File: config.mk
export PLATFORM = asap7
export DESIGN_NAME = sfft_peak_picker
export DESIGN_NICKNAME = d
export VERILOG_FILES = /design/src/rtl/sfft_peak_picker.sv
export SDC_FILE = /design/constraint.sdc
export NUM_CORES = 1
export LEC_CHECK = 0
export ABC_CLOCK_PERIOD_IN_PS = 560
export BUFFER_PORTS_ARGS = -buffer_cell BUFx2_ASAP7_75t_R
export CAP_MARGIN = 20
export CORE_MARGIN = 1
export CORE_UTILIZATION = 50
export CORNER = BC
export DETAILED_ROUTE_END_ITERATION = 12
export GPL_TIMING_DRIVEN = 1
export PLACE_DENSITY = 0.71
export SKIP_CTS_REPAIR_TIMING = 1
export SLEW_MARGIN = 20
export SYNTH_ARGS = -nofsm -noshare
export SYNTH_HDL_FRONTEND = slang
export SYNTH_SLANG_ARGS = --single-unit
export TNS_END_PERCENT = 50
File: constraint.sdc
# times in ps, capacitances in fF
create_clock -name clk -period 560 [get_ports clk]
set_input_delay 112 -clock clk [delete_from_list [all_inputs] [get_ports clk]]
set_output_delay 112 -clock clk [all_outputs]
set_load 5 [all_outputs]
File: src/rtl/sfft_peak_picker.sv
// Sweeps each completed SFFT frame, keeps the PEAKS largest |bin| values in a sorted list,
// and hands them to the hash stage via valid/ack. Optional macro: SFFT_PEAK_SKIP_DC_EN.
module sfft_peak_picker #(
  parameter int FREQS      = 16,
  parameter int ADDR_WIDTH = 5,
  parameter int AMPL_WIDTH = 32,
  parameter int PEAKS      = 4,
  parameter int TIME_WIDTH = 32
) (
  input  logic                           clk,
  input  logic                           reset,
  input  logic                           sfft_output_valid,
  input  logic                           sfft_read_error,
  input  logic signed [AMPL_WIDTH-1:0]   sfft_out_real,
  output logic [ADDR_WIDTH-1:0]          sfft_output_address,
  output logic                           sfft_output_being_read,
  output logic [PEAKS*ADDR_WIDTH-1:0]    peaks_bin,
  output logic [PEAKS*AMPL_WIDTH-1:0]    peaks_ampl,
  output logic [TIME_WIDTH-1:0]          peaks_time,
  output logic                           peaks_valid,
  input  logic                           peaks_ack,
  output logic                           frame_dropped
);

  typedef enum logic [1:0] {IDLE, READ, DRAIN, PRESENT} state_t;

  localparam logic [ADDR_WIDTH-1:0] LAST = ADDR_WIDTH'(FREQS - 1);
  localparam logic [AMPL_WIDTH-1:0] AMAX = {1'b0, {(AMPL_WIDTH-1){1'b1}}};
  localparam logic [AMPL_WIDTH-1:0] AMIN = {1'b1, {(AMPL_WIDTH-1){1'b0}}};

  state_t                  state_q;
  logic                    vin_q, armed_q, bread_q, pvalid_q, drop_q, rd_vld_q;
  logic [ADDR_WIDTH-1:0]   addr_q, rd_bin_q;
  logic [TIME_WIDTH-1:0]   cnt_q;
  logic [ADDR_WIDTH-1:0]   bin_q  [PEAKS];
  logic [AMPL_WIDTH-1:0]   ampl_q [PEAKS];
  logic [ADDR_WIDTH-1:0]   bin_d  [PEAKS];
  logic [AMPL_WIDTH-1:0]   ampl_d [PEAKS];
  logic [PEAKS-1:0]        gt;
  logic [AMPL_WIDTH-1:0]   mag;
  logic                    rise, start, abort, ins_en;

  assign rise  = sfft_output_valid && !vin_q;
  assign start = (state_q == IDLE) && armed_q && sfft_output_valid;
  assign abort = ((state_q == READ) || (state_q == DRAIN)) &&
                 (sfft_read_error || !sfft_output_valid);

  always_comb begin
    if (sfft_out_real == AMIN)           mag = AMAX;
    else if (sfft_out_real[AMPL_WIDTH-1]) mag = -sfft_out_real;
    else                                 mag = sfft_out_real;
  end

`ifdef SFFT_PEAK_SKIP_DC_EN
  assign ins_en = rd_vld_q && (rd_bin_q != '0);
`else
  assign ins_en = rd_vld_q;
`endif

  // List is sorted descending, so gt is monotone: the new sample lands at the first
  // rank it strictly beats and everything below shifts down by one.
  genvar g;
  for (g = 0; g < PEAKS; g++) begin : g_rank
    assign gt[g] = mag > ampl_q[g];
    if (g == 0) begin : g_top
      assign bin_d[g]  = gt[g] ? rd_bin_q : bin_q[g];
      assign ampl_d[g] = gt[g] ? mag      : ampl_q[g];
    end else begin : g_rest
      assign bin_d[g]  = gt[g-1] ? bin_q[g-1]  : (gt[g] ? rd_bin_q : bin_q[g]);
      assign ampl_d[g] = gt[g-1] ? ampl_q[g-1] : (gt[g] ? mag      : ampl_q[g]);
    end
    assign peaks_bin[g*ADDR_WIDTH +: ADDR_WIDTH]  = bin_q[g];
    assign peaks_ampl[g*AMPL_WIDTH +: AMPL_WIDTH] = ampl_q[g];
  end

  always_ff @(posedge clk) begin
    if (!reset) begin
      state_q  <= IDLE;
      vin_q    <= 1'b0;
      armed_q  <= 1'b0;
      bread_q  <= 1'b0;
      pvalid_q <= 1'b0;
      drop_q   <= 1'b0;
      rd_vld_q <= 1'b0;
      addr_q   <= '0;
      rd_bin_q <= '0;
      cnt_q    <= '0;
      for (int i = 0; i < PEAKS; i++) begin
        bin_q[i]  <= '0;
        ampl_q[i] <= '0;
      end
    end else begin
      vin_q    <= sfft_output_valid;
      drop_q   <= 1'b0;
      rd_vld_q <= 1'b0;
      if (rise) armed_q <= 1'b1;
      // A second edge before the pending frame starts means that frame was overwritten.
      if (rise && armed_q && !start) drop_q <= 1'b1;
      case (state_q)
        IDLE: if (start) begin
          state_q <= READ;
          armed_q <= 1'b0;
          addr_q  <= '0;
          bread_q <= 1'b1;
          for (int i = 0; i < PEAKS; i++) begin
            bin_q[i]  <= '0;
            ampl_q[i] <= '0;
          end
        end
        READ, DRAIN: if (abort) begin
          state_q <= IDLE;
          bread_q <= 1'b0;
          drop_q  <= 1'b1;
          addr_q  <= '0;
          cnt_q   <= cnt_q + 1'b1;
          for (int i = 0; i < PEAKS; i++) begin
            bin_q[i]  <= '0;
            ampl_q[i] <= '0;
          end
        end else begin
          if (ins_en) begin
            for (int i = 0; i < PEAKS; i++) begin
              bin_q[i]  <= bin_d[i];
              ampl_q[i] <= ampl_d[i];
            end
          end
          if (state_q == READ) begin
            rd_vld_q <= 1'b1;
            rd_bin_q <= addr_q;
            if (addr_q == LAST) state_q <= DRAIN;
            else                addr_q  <= addr_q + 1'b1;
          end else begin
            state_q  <= PRESENT;
            bread_q  <= 1'b0;
            pvalid_q <= 1'b1;
            addr_q   <= '0;
          end
        end
        PRESENT: if (peaks_ack) begin
          state_q  <= IDLE;
          pvalid_q <= 1'b0;
          cnt_q    <= cnt_q + 1'b1;
        end
        default: state_q <= IDLE;
      endcase
    end
  end

  assign sfft_output_address    = addr_q;
  assign sfft_output_being_read = bread_q;
  assign peaks_time             = cnt_q;
  assign peaks_valid            = pvalid_q;
  assign frame_dropped          = drop_q;

endmodule

File: asap7_excerpts/config.mk
# From asap7/config.mk (excerpt)
# The design's config.mk overrides what is set with ?=.
export DONT_USE_CELLS          = *x1p*_ASAP7* *xp*_ASAP7*
export DONT_USE_CELLS          += SDF* ICG*
export MIN_ROUTING_LAYER       ?= M2
export MIN_CLK_ROUTING_LAYER   ?= M4
export MAX_ROUTING_LAYER       ?= M7
File: asap7_excerpts/tech.lef
# From asap7/lef/asap7_tech_1x_201209.lef (excerpt)
LAYER M2
  TYPE ROUTING ;
  DIRECTION HORIZONTAL ;
  WIDTH 0.018 ;
  PITCH 0.045 0.036 ;
END M2
LAYER M3
  TYPE ROUTING ;
  DIRECTION VERTICAL ;
  PITCH 0.036 ;
  WIDTH 0.018 ;
END M3
LAYER M4
  TYPE ROUTING ;
  DIRECTION HORIZONTAL ;
  PITCH 0.048 ;
  WIDTH 0.024 ;
END M4
LAYER M5
  TYPE ROUTING ;
  DIRECTION VERTICAL ;
  PITCH 0.048 ;
  WIDTH 0.024 ;
END M5
LAYER M6
  TYPE ROUTING ;
  DIRECTION HORIZONTAL ;
  PITCH 0.064 ;
  WIDTH 0.032 ;
END M6
LAYER M7
  TYPE ROUTING ;
  DIRECTION VERTICAL ;
  PITCH 0.064 ;
  WIDTH 0.032 ;
  TYPE ROUTING ;
  DIRECTION VERTICAL ;
END M7
# From asap7/lef/asap7sc7p5t_28_R_1x_220121a.lef (excerpt)
SITE asap7sc7p5t
  CLASS CORE ;
  SIZE 0.054 BY 0.270 ;
END asap7sc7p5t
File: asap7_excerpts/setRC.tcl
# From asap7/setRC.tcl (excerpt)
# Resistance in kohm and capacitance in fF, per um of wire. Final timing uses extracted values instead.
set_layer_rc -layer M2 -resistance 4.62311E-02 -capacitance 1.84542E-01
set_layer_rc -layer M3 -resistance 3.63251E-02 -capacitance 1.53955E-01
set_layer_rc -layer M4 -resistance 2.03083E-02 -capacitance 1.89434E-01
set_layer_rc -layer M5 -resistance 1.93005E-02 -capacitance 1.71593E-01
set_layer_rc -layer M6 -resistance 1.18619E-02 -capacitance 1.76146E-01
set_layer_rc -layer M7 -resistance 1.25311E-02 -capacitance 1.47030E-01
set_wire_rc -signal -resistance 3.23151E-02 -capacitance 1.73323E-01
set_wire_rc -clock -resistance 5.13971E-02 -capacitance 1.44549E-01
File: asap7_excerpts/cells.lib
/* Parts of the Liberty data used for synthesis and timing (excerpt, values as in the source).
   Cells: for some kinds of gate, the type with the most instances after synthesis of the first run.
   Some cells of the worst setup path after synthesis of the first run are included. Delay tables
   are given for some arcs of that path. Where several tables fit an arc's edges, the slowest sets
   its delay; tables that set no delay on this path are left out. The other tables are samples, cut
   to their first index points. Units and nominal conditions, the same in each file, are given once.
   Everything else is left out. */
/* asap7/lib/NLDM/asap7sc7p5t_INVBUF_RVT_FF_nldm_220122.lib.gz */
library (asap7sc7p5t_INVBUF_RVT_FF_nldm_211120) {
  delay_model : table_lookup;
  capacitive_load_unit (1,ff);
  leakage_power_unit : "1pW";
  time_unit : "1ps";
  voltage_unit : "1V";
  nom_temperature : 0;
  nom_voltage : 0.77;
  operating_conditions (PVT_0P77V_0C) {
    process : 1;
    temperature : 0;
    voltage : 0.77;
  }
  cell (INVx1_ASAP7_75t_R) {
    area : 0.04374;
    leakage_power () {
      value : 32.6162;
    }
    pin (Y) {
      direction : output;
      function : "!A";
    }
    pin (A) {
      direction : input;
      capacitance : 0.683716;
    }
  }
}
/* asap7/lib/NLDM/asap7sc7p5t_OA_RVT_FF_nldm_211120.lib.gz */
library (asap7sc7p5t_OA_RVT_FF_nldm_211120) {
  lu_table_template (delay_template_7x7_x1) {
    variable_1 : input_net_transition;
    variable_2 : total_output_net_capacitance;
  }
  cell (OAI22x1_ASAP7_75t_R) {
    area : 0.1458;
    pin (Y) {
      direction : output;
      function : "(!A1 * !A2) + (!B1 * !B2)";
      timing () {
        related_pin : "B1";
        timing_sense : negative_unate;
        timing_type : combinational;
        when : "(A1 * A2 * !B2)";
        cell_rise (delay_template_7x7_x1) {
          index_1 ("5, 10, 20, 40, 80, 160, 320");
          index_2 ("0.72, 1.44, 2.88, 5.76, 11.52, 23.04, 46.08");
          values ( \
            "9.0792, 10.9483, 14.6566, 22.0105, 36.6441, 65.8861, 124.342", \
            "10.254, 12.1332, 15.8606, 23.193, 37.9026, 67.1224, 125.562", \
            "12.2839, 14.3653, 18.1812, 25.6283, 40.3101, 69.5932, 128.066", \
            "15.2941, 17.7938, 22.257, 30.334, 44.9173, 74.4118, 132.763", \
            "19.7736, 22.8673, 28.218, 37.8692, 54.45, 84.0904, 142.478", \
            "26.6238, 30.4431, 37.1808, 49.0682, 68.8373, 102.357, 162.346", \
            "37.1931, 42.0847, 50.809, 65.5356, 90.0604, 130.354, 199.011" \
          );
        }
      }
    }
    pin (A1) {
      direction : input;
      capacitance : 1.19764;
    }
    pin (A2) {
      direction : input;
      capacitance : 1.33519;
    }
    pin (B1) {
      direction : input;
      capacitance : 1.10439;
    }
    pin (B2) {
      direction : input;
      capacitance : 1.24926;
    }
  }
}
/* asap7/lib/NLDM/asap7sc7p5t_SIMPLE_RVT_FF_nldm_211120.lib.gz */
library (asap7sc7p5t_SIMPLE_RVT_FF_nldm_250407) {
  lu_table_template (delay_template_7x7) {
    variable_1 : input_net_transition;
    variable_2 : total_output_net_capacitance;
  }
  cell (AND4x1_ASAP7_75t_R) {
    area : 0.10206;
    pin (Y) {
      direction : output;
      function : "(A * B * C * D)";
      timing () {
        related_pin : "A";
        timing_sense : positive_unate;
        timing_type : combinational;
        cell_rise (delay_template_7x7) {
          index_1 ("5, 10, 20, 40, 80, 160, 320");
          index_2 ("0.72, 1.44, 2.88, 5.76, 11.52, 23.04, 46.08");
          values ( \
            "19.0343, 21.9196, 26.763, 35.1599, 50.6907, 81.0058, 141.408", \
            "20.1919, 23.0759, 27.9072, 36.3079, 51.8426, 82.1656, 142.56", \
            "22.7831, 25.654, 30.4707, 38.8797, 54.4157, 84.7502, 145.151", \
            "26.5672, 29.4923, 34.4487, 42.9974, 58.6001, 88.9564, 149.341", \
            "32.1184, 34.9977, 39.8546, 48.3928, 64.3509, 94.8272, 155.25", \
            "40.0788, 43.1041, 48.04, 56.4887, 72.2056, 102.867, 163.706", \
            "51.695, 55.0358, 60.1976, 68.893, 84.6204, 115.229, 175.99" \
          );
        }
      }
    }
    pin (A) {
      direction : input;
      capacitance : 0.65759;
    }
    pin (B) {
      direction : input;
      capacitance : 0.613859;
    }
    pin (C) {
      direction : input;
      capacitance : 0.612111;
    }
    pin (D) {
      direction : input;
      capacitance : 0.630056;
    }
  }
  cell (NAND2x1_ASAP7_75t_R) {
    area : 0.08748;
    cell_leakage_power : 73.0228;
    leakage_power () {
      value : 73.0228;
    }
    pin (Y) {
      direction : output;
      function : "(!A) + (!B)";
    }
    pin (A) {
      direction : input;
      capacitance : 1.07898;
    }
    pin (B) {
      direction : input;
      capacitance : 1.08055;
    }
  }
}
/* asap7/lib/NLDM/asap7sc7p5t_SEQ_RVT_FF_nldm_220123.lib */
library (asap7sc7p5t_SEQ_RVT_FF_nldm_220123) {
  power_lut_template (passive_power_template_7x1) {
    variable_1 : input_transition_time;
  }
  cell (DFFHQNx1_ASAP7_75t_R) {
    area : 0.2916;
    leakage_power () {
      value : 150.698;
    }
    pin (QN) {
      direction : output;
      function : "IQN";
    }
    pin (CLK) {
      direction : input;
      capacitance : 0.52201;
      internal_power () {
        when : "(!D * !QN)";
        fall_power (passive_power_template_7x1) {
          index_1 ("5, 10, 20");
          values ( \
            "0.729938, 0.724046, 0.718802" \
          );
        }
      }
    }
    pin (D) {
      direction : input;
      capacitance : 0.62135;
    }
    ff (IQN,IQNN) {
      clocked_on : "CLK";
      next_state : "!D";
    }
  }
}
# == Word-level counts from Yosys, hierarchy flattened ==
# Memories as Yosys holds them, arrays and structs flattened.
# Index checks and enable logic that the tools add are counted.
# word_totals
mem_bits_rw,148
register_bits,50
memories,2
elab_cells,164
out_inout_bits,188
# memory_table
name,words,word_bits,rd,rd_clocked_by_memory_dff,write_ports,line,source
ampl_q,4,32,4,0,4,36,logic [AMPL_WIDTH-1:0] ampl_q [PEAKS];
bin_q,4,5,4,0,4,35,logic [ADDR_WIDTH-1:0] bin_q [PEAKS];
# op_classes
mux,83
n_lt_le_gt_ge,4
bitwise_logic,27
n_eq_ne,13
reduce_logical,22
add_sub_neg,3
# ops
operator,count
32-bit two-way mux,23
32-bit > comparator,4
5-bit two-way mux,23
32-bit case mux with 2 select lines,1
32-bit by 1-bit adder with 32-bit output (second input constant),1
32-bit equality test (second input constant),1
32-bit negation,1
1-bit two-way mux,27
1-bit OR,24
3-bit AND reduction,5
2-bit two-way mux,5
2-bit inequality test (second input constant),5
5-bit case mux with 2 select lines,1
4-bit inequality test (second input constant),2
1-bit logical AND,6
2-bit case mux with 3 select lines,1
5-bit by 1-bit adder with 5-bit output (second input constant),1
5-bit by 4-bit equality test with 1-bit output (second input constant),1
2-bit equality test (second input constant),2
1-bit case mux with 2 select lines,2
4-bit AND reduction,1
2-bit nonzero test,2
1-bit zero test,3
3-bit inequality test (second input constant),1
other kinds (6),9

# == Longest topological paths before layout ==
# Gate-level depths: netlist of the first run.
# logic_depth
ltp_word,10
ltp_mapped,18
mapped_depth_nobuf,13

# == Least setup slack after synthesis of the first run ==
# OpenSTA, ideal clock, no wires.
# synth_timing
path_type,input to register
start,input port sfft_out_real[0]
end,memory ampl_q[3][10]
t_arrival_ps,510.9
cell_stages,17
setup_slack_ps,35.4
setup_ps,13.7
cell_sequence,BUFx4f -> OR4x1 -> BUFx6f -> OR3x2 -> OR4x2 -> OA211x2 -> BUFx6f -> XNOR2x2 -> AND3x1 -> AND4x1 -> AND5x1 -> AO221x1 -> AOI221x1 -> OR2x2 -> BUFx6f -> BUFx6f -> OAI22x1
# synth_rtl
element,line,source
"start, declared",14,"input logic signed [AMPL_WIDTH-1:0] sfft_out_real,"
"end, declared",36,

# == The excerpt's cells in the synthesized netlist of the first run ==
# synth_cell_usage
cell,count,total_area_um2
INVx1,210,9.185
DFFHQNx1,194,56.570
NAND2x1,138,12.072
OAI22x1,33,4.811
AND4x1,24,2.449
other types (42),1131,122.880
all cells,1730,207.969

# == Worst setup path after synthesis of the first run, arc by arc ==
# OpenSTA, ideal clock, no wires.
# synth_path_start
path_type,input to register
input_arrival_ps,112.0
# synth_path_arcs
cell,pins,edge_in_out,in_slew_ps,fanout,load_fF,arc_delay_ps
BUFx4f,A to Y,fall to fall,0.0,10,6.35,13.7
OR4x1,B to Y,fall to fall,11.2,4,3.61,34.5
BUFx6f,A to Y,fall to fall,24.1,10,9.35,20.7
OR3x2,A to Y,fall to fall,11.8,6,4.42,29.9
OR4x2,C to Y,fall to fall,17.9,7,4.72,40.0
OA211x2,B to Y,fall to fall,20.6,3,3.95,35.1
BUFx6f,A to Y,fall to fall,17.5,10,11.60,20.1
XNOR2x2,B to Y,fall to rise,13.5,1,0.61,21.4
AND3x1,B to Y,rise to rise,6.8,2,1.28,19.1
AND4x1,A to Y,rise to rise,12.3,2,1.08,22.2
AND5x1,A to Y,rise to rise,12.8,2,1.65,29.2
AO221x1,B1 to Y,rise to rise,17.6,1,0.93,21.2
AOI221x1,B2 to Y,rise to fall,11.0,2,2.79,19.8
OR2x2,B to Y,fall to fall,42.9,1,1.33,25.6
BUFx6f,A to Y,fall to fall,8.9,10,11.49,17.3
BUFx6f,A to Y,fall to fall,13.2,10,11.04,18.5
OAI22x1,B1 to Y,fall to rise,12.9,1,0.62,10.6
# synth_path_end
t_arrival_ps,510.9
t_required_ps,546.3
setup_slack_ps,35.4

==> results.cfg, run 1 <==
[status]
outcome = finished clean

[sta]
slew_viol_final = 0
rsz0062_at_grt = no
setup_viol = 0
worst_pin_slew_ps = 211
fin_skew_ps = 6.83
finalSetupTns_ps = 0
period_minus_slack_ps = 502
maxSlewHeadroom_pct = 34.1
max_freq_mhz = 1990
hold_ws_ps = 36.2
fin_crit_sh_pct = 89.6
hold_viol = 0
setup_ws_ps = 58.2

[route]
avgRoutedWirePerCell_um = 2.52
drc_errors = 0
routed_wl_um = 5290
drt_first_pass_iters = 4
first_iter_violations = 392
ant_nets = 0
drt-vias-per-instance = 7.88
vias = 16500

[setup_path]
critPathCaptureType = register
crit_type = primary input to register
critical_path.max_fanout = 21
start_kind = primary input
required_ps = 615
cp_slowest_cell = OR3x1
crit_chain = BUFx2, OR4x1, BUFx6f, OR3x1, OAI21x1, AND4x1, XNOR2x2, AND3x1, AND5x1, AND5x2, OA31x2, OA21x2, OA31x2, BUFx6f, AND4x1, AO21x2
critPathArrivalTime_ps = 557
cp_slowest_stage_delay_ps = 46

[pwr]
power.leakage_nw = 162
power_mw = 1.62
ir_drop_mv = 2.57
p_per_area_mw_per_mm2 = 6940

[final_layout]
stdcell_count = 2096
multi_input_area_um2 = 132
drive_gt1_share_pct = 43.2
fillerInstances = 2242
diodes = 0
area_growth_pct = 12.1
postLayoutCoreUtil_pct = 56.5
ff_latch_area_um2 = 56.6
fin_area_um2 = 233
nets = 1970

[synthesis]
synth_flop_cell = DFFHQNx1
seq_area_frac_synth_pct = 27.2
synthCells = 1730
ys_ff_latch = 194
synth_top_cell_area_share_pct = 27.2
postSynthAreaPerCell_um2 = 0.120
synth.area.top_cells = DFFHQNx1 27%, XNOR2x2 8.6%, NAND2x1 5.8%
synthArstFlopShare_pct = 0
yosysWarnings = 1
yosys.cell_types.count = 47
syn_area_um2 = 208
yosysTopAreaCell = DFFHQNx1

[clock_tree]
cts_max_level = 4
numCtsBuffers = 17
clock_sinks = 194
cts_root_buffer = BUFx4
clockBufferDepth = 2
worstSkewPairLatency_ps = 69
path_clk_slew_ps = 15
cts_tree = built

[place]
gp_congestion = 0.587
preCtsSetupSlack_ps = -0.444
placed_cells = 2064
numPortBuffers = 220
place_area_um2 = 226
dp_hpwl_um = 4190

[floorplan]
row_count = 75
initial_utilization_pct = 50.4
die_h_um = 22.4
io_pins = 225
die_area_um2 = 501
coreArea_um2 = 412
chipWidth_um = 22.4

[run]
drv_cap = 0

[global_route]
grt_max_degree = 54
grt_pass1_vias = 14500
gr-total-overflow = 0
grt_pass1_wl_um = 7920
grt_usage_pct = 12.4

[worst_hold_path]
hold_class = register to register
-- cell type report --
class | instances | share of cell area [%]
tie | 4 | 0.0751
clock buffer | 23 | 2.12
sequential | 194 | 24.3
timing repair buffer | 302 | 10.4
tap | 150 | 1.88
inverter | 210 | 3.94
clock inverter | 9 | 0.913
multi-input combinational | 1204 | 56.4
-- layout by cell type (no fill, tap or decap), drive strengths merged, types with 3 or more instances in the layout --
master / n
OR3: 52
NOR3: 6
AOI211: 4
INV: 214
OR2: 68
DFFHQN: 194
OA22: 7
OAI21: 21
AND4: 24
NOR2: 89
OA211: 79
AND5: 12
OR5: 7
OA21: 89
MAJ: 44
TIELO: 4
XOR2: 7
OA31: 14
AO31: 7
OAI22: 33
AO221: 11
CKINVDC: 5
OR4: 31
AND2: 58
AOI21: 8
AO22: 12
NAND2: 143
XNOR2: 115
AO222: 5
BUF: 325
AO32: 12
AOI22: 3
AO21: 137
AND3: 100
AO211: 3
-- layer usage --
| metal | routed length, µm | global-route usage (%) | vias to the layer above |
|---|---|---|---|
| M6 | 0 | 0 | 0 |
| M3 | 2540 | 24.8 | 1043 |
| M7 | 0 | 0 | - |
| M2 | 2040 | 29.1 | 9004 |
| M5 | 131 | 2.79 | 0 |
| M4 | 572 | 3.93 | 164 |
| M1 | - | - | 6312 |
-- worst paths after layout --
kind	slack, ps	from	to	depth (start not counted)
hold reg to reg	36	ampl_q[3][25]$_SDFFCE_PN0P_	ampl_q[3][25]$_SDFFCE_PN0P_	1
hold / removal	36	ampl_q[3][25]$_SDFFCE_PN0P_	ampl_q[3][25]$_SDFFCE_PN0P_	1
setup / recovery	58	sfft_out_real[1]	ampl_q[1][27]$_SDFFCE_PN0P_	16
setup reg to reg	92	state_q[0]$_SDFFE_PN0P_	peaks_time[31]$_SDFFE_PN0P_	13
-- synthesized netlist by cell type, types with 11 or more instances --
cell type  instances
AO221x1           11
OR4x1             30
OAI21x1           21
AND3x1           100
OAI22x1           33
OR2x2             68
XNOR2x2          111
AND5x1            11
AO32x1            12
BUFx6f            15
BUFx3             32
MAJx2             44
OA21x2            89
OA31x2            14
NOR2x1            86
NAND2x1          138
OR3x1             51
AND4x1            24
DFFHQNx1         194
AND2x2            58
AO22x1            12
AO21x1           135
BUFx2             68
INVx1            210
OA211x2           79
-- worst max-delay path, delay by kind of cell --
family	cells	cell delay, ps
compound gates	5	122
xor+xnor	1	27
buf+inv	3	54
simple gates	7	221
-- registers in the layout (all words and copies together), names as in the netlist --
register,cells
rd_bin_q,5
sfft_output_being_read,1
ampl_q,124
peaks_time,32
peaks_valid,1
armed_q,1
state_q,2
bin_q,20
ins_en,1
vin_q,1
frame_dropped,1
sfft_output_address,5
-- logic make-up (layout without fill, tap and decap cells) --
| family | Yosys count | after routing | share of synthesized area (%) |
|---|---|---|---|
| DFF | 194 | 194 | 27.2 |
| adders and majority gates | 44 | 44 | 2.78 |
| xor gates and xnor gates | 122 | 122 | 9.44 |
| buffers and inverters | 331 | 544 | 9.53 |
| other | 1 | 4 | 0.0210 |
| AOI/OAI and AO/OA | 447 | 447 | 25.0 |
| and+or+nand+nor | 591 | 591 | 26.1 |
-- where the power goes --
group / total (mW) / switching (mW) / leakage, nW / internal, mW
Combinational: 0.534 / 0.287 / 125 / 0.247
Sequential: 0.591 / 0.0316 / 31.7 / 0.560
Clock: 0.492 / 0.226 / 5.70 / 0.265
Power figures use the tool's default switching activity.
==> inputs of run 2 (changes only) <==
--- a/config.mk
+++ b/config.mk
@@ -14,6 +14,7 @@
 export DETAILED_ROUTE_END_ITERATION = 12
 export GPL_TIMING_DRIVEN = 1
 export PLACE_DENSITY = 0.71
+export REMOVE_ABC_BUFFERS = 1
 export SKIP_CTS_REPAIR_TIMING = 1
 export SLEW_MARGIN = 20
 export SYNTH_ARGS = -nofsm -noshare
==> results.cfg, run 2 (synthesized netlist as in run 1, its figures left out) <==
[status]
outcome = finished clean

[route]
vias = 16500
ant_nets = 0
drt_first_pass_iters = 6
m4_wirelength_um = 613
avgRoutedWirePerCell_um = 2.55
routed_wl_um = 5310
wl_m2_um = 1910
wl_m3_um = 2660
drc_errors = 0
first_iter_violations = 364
drt-vias-per-instance = 7.95

[sta]
maxSlewHeadroom_pct = 49.5
setup_viol = 0
worst_pin_slew_ps = 162
hold_viol = 0
period_minus_slack_ps = 498
hold_ws_ps = 35.7
max_freq_mhz = 2010
fin_skew_ps = 6.00
fin_crit_sh_pct = 89.0
slew_viol_final = 0
finalSetupTns_ps = 0
rsz0062_at_grt = no

[final_layout]
drive_gt1_share_pct = 42.8
postLayoutCoreUtil_pct = 55.9
fillerInstances = 2201
layout_commonest_cell = BUFx2
diodes = 0
area_growth_pct = 10.8
largest_register = ampl_q
nets = 1955
largest_reg_flops = 124
mostFrequentLayoutCells = 222 x BUFx2, 210 x INVx1, 194 x DFFHQNx1

[worst_hold_path]
hp-start = ampl_q[3][25]$_SDFFCE_PN0P_
min_to = ampl_q[3][25]$_SDFFCE_PN0P_
hold_class = register to register
min_path_cells = 1

[floorplan]
die_h_um = 22.4
chipWidth_um = 22.4
io_pins = 225
die_area_um2 = 501
initial_utilization_pct = 50.4
coreArea_um2 = 412
row_count = 75

[global_route]
grt_pass1_wl_um = 7950
grt_max_degree = 54
grt_usage_pct = 12.4
gr-total-overflow = 0
grt_pass1_vias = 14800

[pwr]
p_per_area_mw_per_mm2 = 6800
power_mw = 1.57
power.leakage_nw = 160
ir_drop_mv = 3.33

[place]
dp_hpwl_um = 4150
numPortBuffers = 220
gp_congestion = 0.601

[clock_tree]
cts_root_buffer = BUFx4
worstSkewPairLatency_ps = 68
cts_tree = built
clock_sinks = 194
clockBufferDepth = 2
numCtsBuffers = 17
path_clk_slew_ps = 17
cts_max_level = 4

[setup_path]
start_kind = primary input
timing.rr.start = state_q[0]$_SDFFE_PN0P_
r2r-end = peaks_time[31]$_SDFFE_PN0P_
critPathCaptureType = register
critPathArrivalTime_ps = 558
critical_path.max_fanout = 21
crit_type = primary input to register
reg2reg_slack_ps = 96
reg2reg_depth = 13
required_ps = 620

[run]
drv_cap = 0
-- run 2: cell types whose count changed in the layout (fill, tap and decap cells not counted), sizes merged --
cell,previous run,this run
CKINVDC,5,3
INV,214,217
BUF,325,309
-- run 2: worst max path at each step --
stage                      startpoint                     endpoint  slack (ps)  cells after the start
floorplan            sfft_out_real[2]  ampl_q[1][27]$_SDFFCE_PN0P_        -284                     13
global placement     sfft_out_real[0]   ampl_q[2][8]$_SDFFCE_PN0P_          14                     16
detailed placement   sfft_out_real[0]  ampl_q[3][26]$_SDFFCE_PN0P_          12                     16
CTS                  sfft_out_real[0]  ampl_q[3][16]$_SDFFCE_PN0P_          75                     16
global route         sfft_out_real[0]   ampl_q[3][8]$_SDFFCE_PN0P_          59                     16
finish              sfft_out_real[25]   ampl_q[3][0]$_SDFFCE_PN0P_          62                     17
-- run 2: layer usage --
layer	track usage, %	up-vias	part of all wire (%)
M1	-	6281	-
M2	27.2	9040	36
M3	26.0	1063	50
M4	4.56	158	12
M5	2.36	2	2.4
M6	0	2	0
M7	0	-	0.019
-- run 2: where the power goes --
group	leakage [nW]	internal, mW	switching [mW]	total (mW)
Combinational	123	0.246	0.287	0.533
Sequential	31.7	0.559	0.0319	0.591
Clock	4.80	0.221	0.221	0.442
-- run 2: area by class of cell --
class	count	area, µm²	area share, %
Clock inverter	10	1.72	0.747
Tie cell	4	0.175	0.0759
Multi-Input combinational cell	1204	132	57.1
Sequential cell	194	56.6	24.5
Inverter	210	9.19	3.99
Timing Repair Buffer	287	22.7	9.86
Clock buffer	22	4.18	1.82
Tap cell	150	4.37	1.90
-- run 2: critical path, stage by stage --
cell	delay [ps]
BUFx2	17
OR4x1	35
OR4x1	34
OR5x1	34
BUFx6f	21
NAND2x2	26
BUFx3	28
XNOR2x2	25
AND4x1	27
AO211x2	25
AO221x1	23
AO221x1	21
AOI221x1	22
NOR2x2	17
BUFx6f	20
NOR2x1	14
AO21x1	18
-- run 2: per-stage QoR --
| step | setup WS [ps] | instance area (µm²) | cells |
|---|---|---|---|
| floorplan | -284 | 197 | 1612 |
| global placement | 14.4 | 225 | 2049 |
| detailed placement | 11.9 | 225 | 2049 |
| CTS | 74.9 | 230 | 2081 |
| global route | 58.6 | 230 | 2081 |
| finish | 61.6 | 230 | 2081 |
==> inputs of run 3 (changes only) <==
--- a/config.mk
+++ b/config.mk
@@ -5,7 +5,7 @@
 export SDC_FILE = /design/constraint.sdc
 export NUM_CORES = 1
 export LEC_CHECK = 0
-export ABC_CLOCK_PERIOD_IN_PS = 560
+export ABC_CLOCK_PERIOD_IN_PS = 460
 export BUFFER_PORTS_ARGS = -buffer_cell BUFx2_ASAP7_75t_R
 export CAP_MARGIN = 20
 export CORE_MARGIN = 1
==> constraint.sdc (replaced) <==
# times in ps, capacitances in fF
create_clock -name clk -period 460 [get_ports clk]
set_input_delay 92 -clock clk [delete_from_list [all_inputs] [get_ports clk]]
set_output_delay 92 -clock clk [all_outputs]
set_load 5 [all_outputs]
==> results.cfg, run 3 (synthesized netlist as in run 1, its figures left out) <==
[status]
outcome = finished clean

[setup_path]
critPathArrivalTime_ps = 507
timing.rr.start = state_q[0]$_SDFFE_PN0P_
reg2reg_depth = 13
reg2reg_slack_ps = 72
r2r-end = peaks_time[31]$_SDFFE_PN0P_
required_ps = 521
critPathCaptureType = register
crit_type = primary input to register
start_kind = primary input
critical_path.max_fanout = 15

[global_route]
grt_usage_pct = 13.0
grt_pass1_vias = 15700
gr-total-overflow = 0
grt_max_degree = 54
grt_pass1_wl_um = 8290

[final_layout]
largest_register = ampl_q
largest_reg_flops = 124
postLayoutCoreUtil_pct = 60.6
layout_commonest_cell = BUFx2
drive_gt1_share_pct = 47.9
diodes = 0
area_growth_pct = 20.2
mostFrequentLayoutCells = 220 x BUFx2, 210 x INVx1, 205 x BUFx3
nets = 2143
stdcell_count = 2269
fin_area_um2 = 250
fillerInstances = 2238

[worst_hold_path]
hold_class = register to register
min_to = ampl_q[3][26]$_SDFFCE_PN0P_
min_path_cells = 1
hp-start = ampl_q[3][26]$_SDFFCE_PN0P_

[clock_tree]
cts_root_buffer = BUFx4
clockBufferDepth = 2
clock_sinks = 194
cts_tree = built
path_clk_slew_ps = 14
numCtsBuffers = 17
worstSkewPairLatency_ps = 72
cts_max_level = 4

[floorplan]
coreArea_um2 = 412
die_h_um = 22.4
row_count = 75
die_area_um2 = 501
io_pins = 225
initial_utilization_pct = 50.4
chipWidth_um = 22.4

[route]
drt-vias-per-instance = 7.62
m4_wirelength_um = 646
ant_nets = 0
wl_m3_um = 2730
routed_wl_um = 5500
wl_m2_um = 1960
vias = 17300
avgRoutedWirePerCell_um = 2.42
drc_errors = 0
drt_first_pass_iters = 4
first_iter_violations = 410

[sta]
worst_pin_slew_ps = 116
setup_viol = 0
max_freq_mhz = 2240
maxSlewHeadroom_pct = 63.9
hold_viol = 0
fin_crit_sh_pct = 97.1
period_minus_slack_ps = 446
slew_viol_final = 0
rsz0062_at_grt = no
fin_skew_ps = 8.17

[place]
place_area_um2 = 243
numPortBuffers = 220
placed_cells = 2237
gp_congestion = 0.624
dp_hpwl_um = 4390

[pwr]
power.leakage_nw = 180
p_per_area_mw_per_mm2 = 8270
ir_drop_mv = 3.60

[run]
drv_cap = 0
[run 3: cell types whose count changed in the layout (fill, tap and decap cells not counted)]
cell / delta
BUFx24: +2
CKINVDCx5p33: +1
INVx3: -2
BUFx6f: +36
INVx5: -1
CKINVDCx6p67: -1
INVx8: +2
BUFx12: +1
BUFx3: +152
BUFx2: -2
[run 3: routing by layer]
| layer | GRT usage (%) | part of all wire, % | vias to the layer above |
|---|---|---|---|
| M3 | 27.3 | 50 | 1083 |
| M6 | 0 | 0 | 2 |
| M5 | 3.05 | 3.0 | 2 |
| M4 | 5.12 | 12 | 151 |
| M7 | 0 | 0 | - |
| M2 | 27.7 | 36 | 9401 |
| M1 | - | - | 6657 |
[run 3: cell type report]
| class | instances | area, µm² | share of cell area, % |
|---|---|---|---|
| inverters | 210 | 9.19 | 3.67 |
| well taps | 150 | 4.37 | 1.75 |
| multi-input cells | 1204 | 132 | 52.6 |
| clock buffers | 23 | 5.15 | 2.06 |
| repair buffers | 475 | 41.3 | 16.5 |
| tie cells | 4 | 0.175 | 0.0700 |
| clock inverters | 9 | 1.74 | 0.694 |
| flip-flops and latches | 194 | 56.6 | 22.6 |
[run 3: power by group]
part	switching [mW]	internal, mW
combinational	0.369	0.360
clock	0.281	0.338
sequential	0.0370	0.681
[run 3: worst max-delay path: stages]
cell	delay, ps
BUFx2	19
OR4x1	35
BUFx6f	18
NOR2x1	10
AND4x1	29
BUFx6f	19
OR3x1	24
BUFx3	19
XNOR2x2	20
AND3x1	19
AND4x1	31
OA21x2	21
OR3x1	16
AO221x2	30
OA31x2	31
BUFx6f	21
BUFx6f	17
NOR2x1	8
AO21x1	17
[run 3: worst max path at each step]
stage	endpoint	slack [ps]	startpoint
floorplan	ampl_q[1][27]$_SDFFCE_PN0P_	-364	sfft_out_real[2]
global placement	ampl_q[0][4]$_SDFFCE_PN0P_	-47	sfft_out_real[0]
detailed placement	ampl_q[0][7]$_SDFFCE_PN0P_	-49	sfft_out_real[0]
CTS	ampl_q[1][8]$_SDFFCE_PN0P_	25	sfft_out_real[0]
global route	ampl_q[1][9]$_SDFFCE_PN0P_	11	sfft_out_real[0]
finish	ampl_q[1][9]$_SDFFCE_PN0P_	14	sfft_out_real[0]
[run 3: through the flow]
step	total power [mW]	hold WS [ps]	worst slack (ps)	setup TNS, ps
2_1_floorplan	1.25	34.4	-364	-39011
3_3_place_gp	1.46	35.2	-46.7	-5539
3_5_place_dp	1.46	35.4	-48.5	-5914
4_1_cts	2.07	34.2	25.0	0
5_1_grt	2.11	34.1	11.4	0
6_report	2.07	35.9	13.5	0
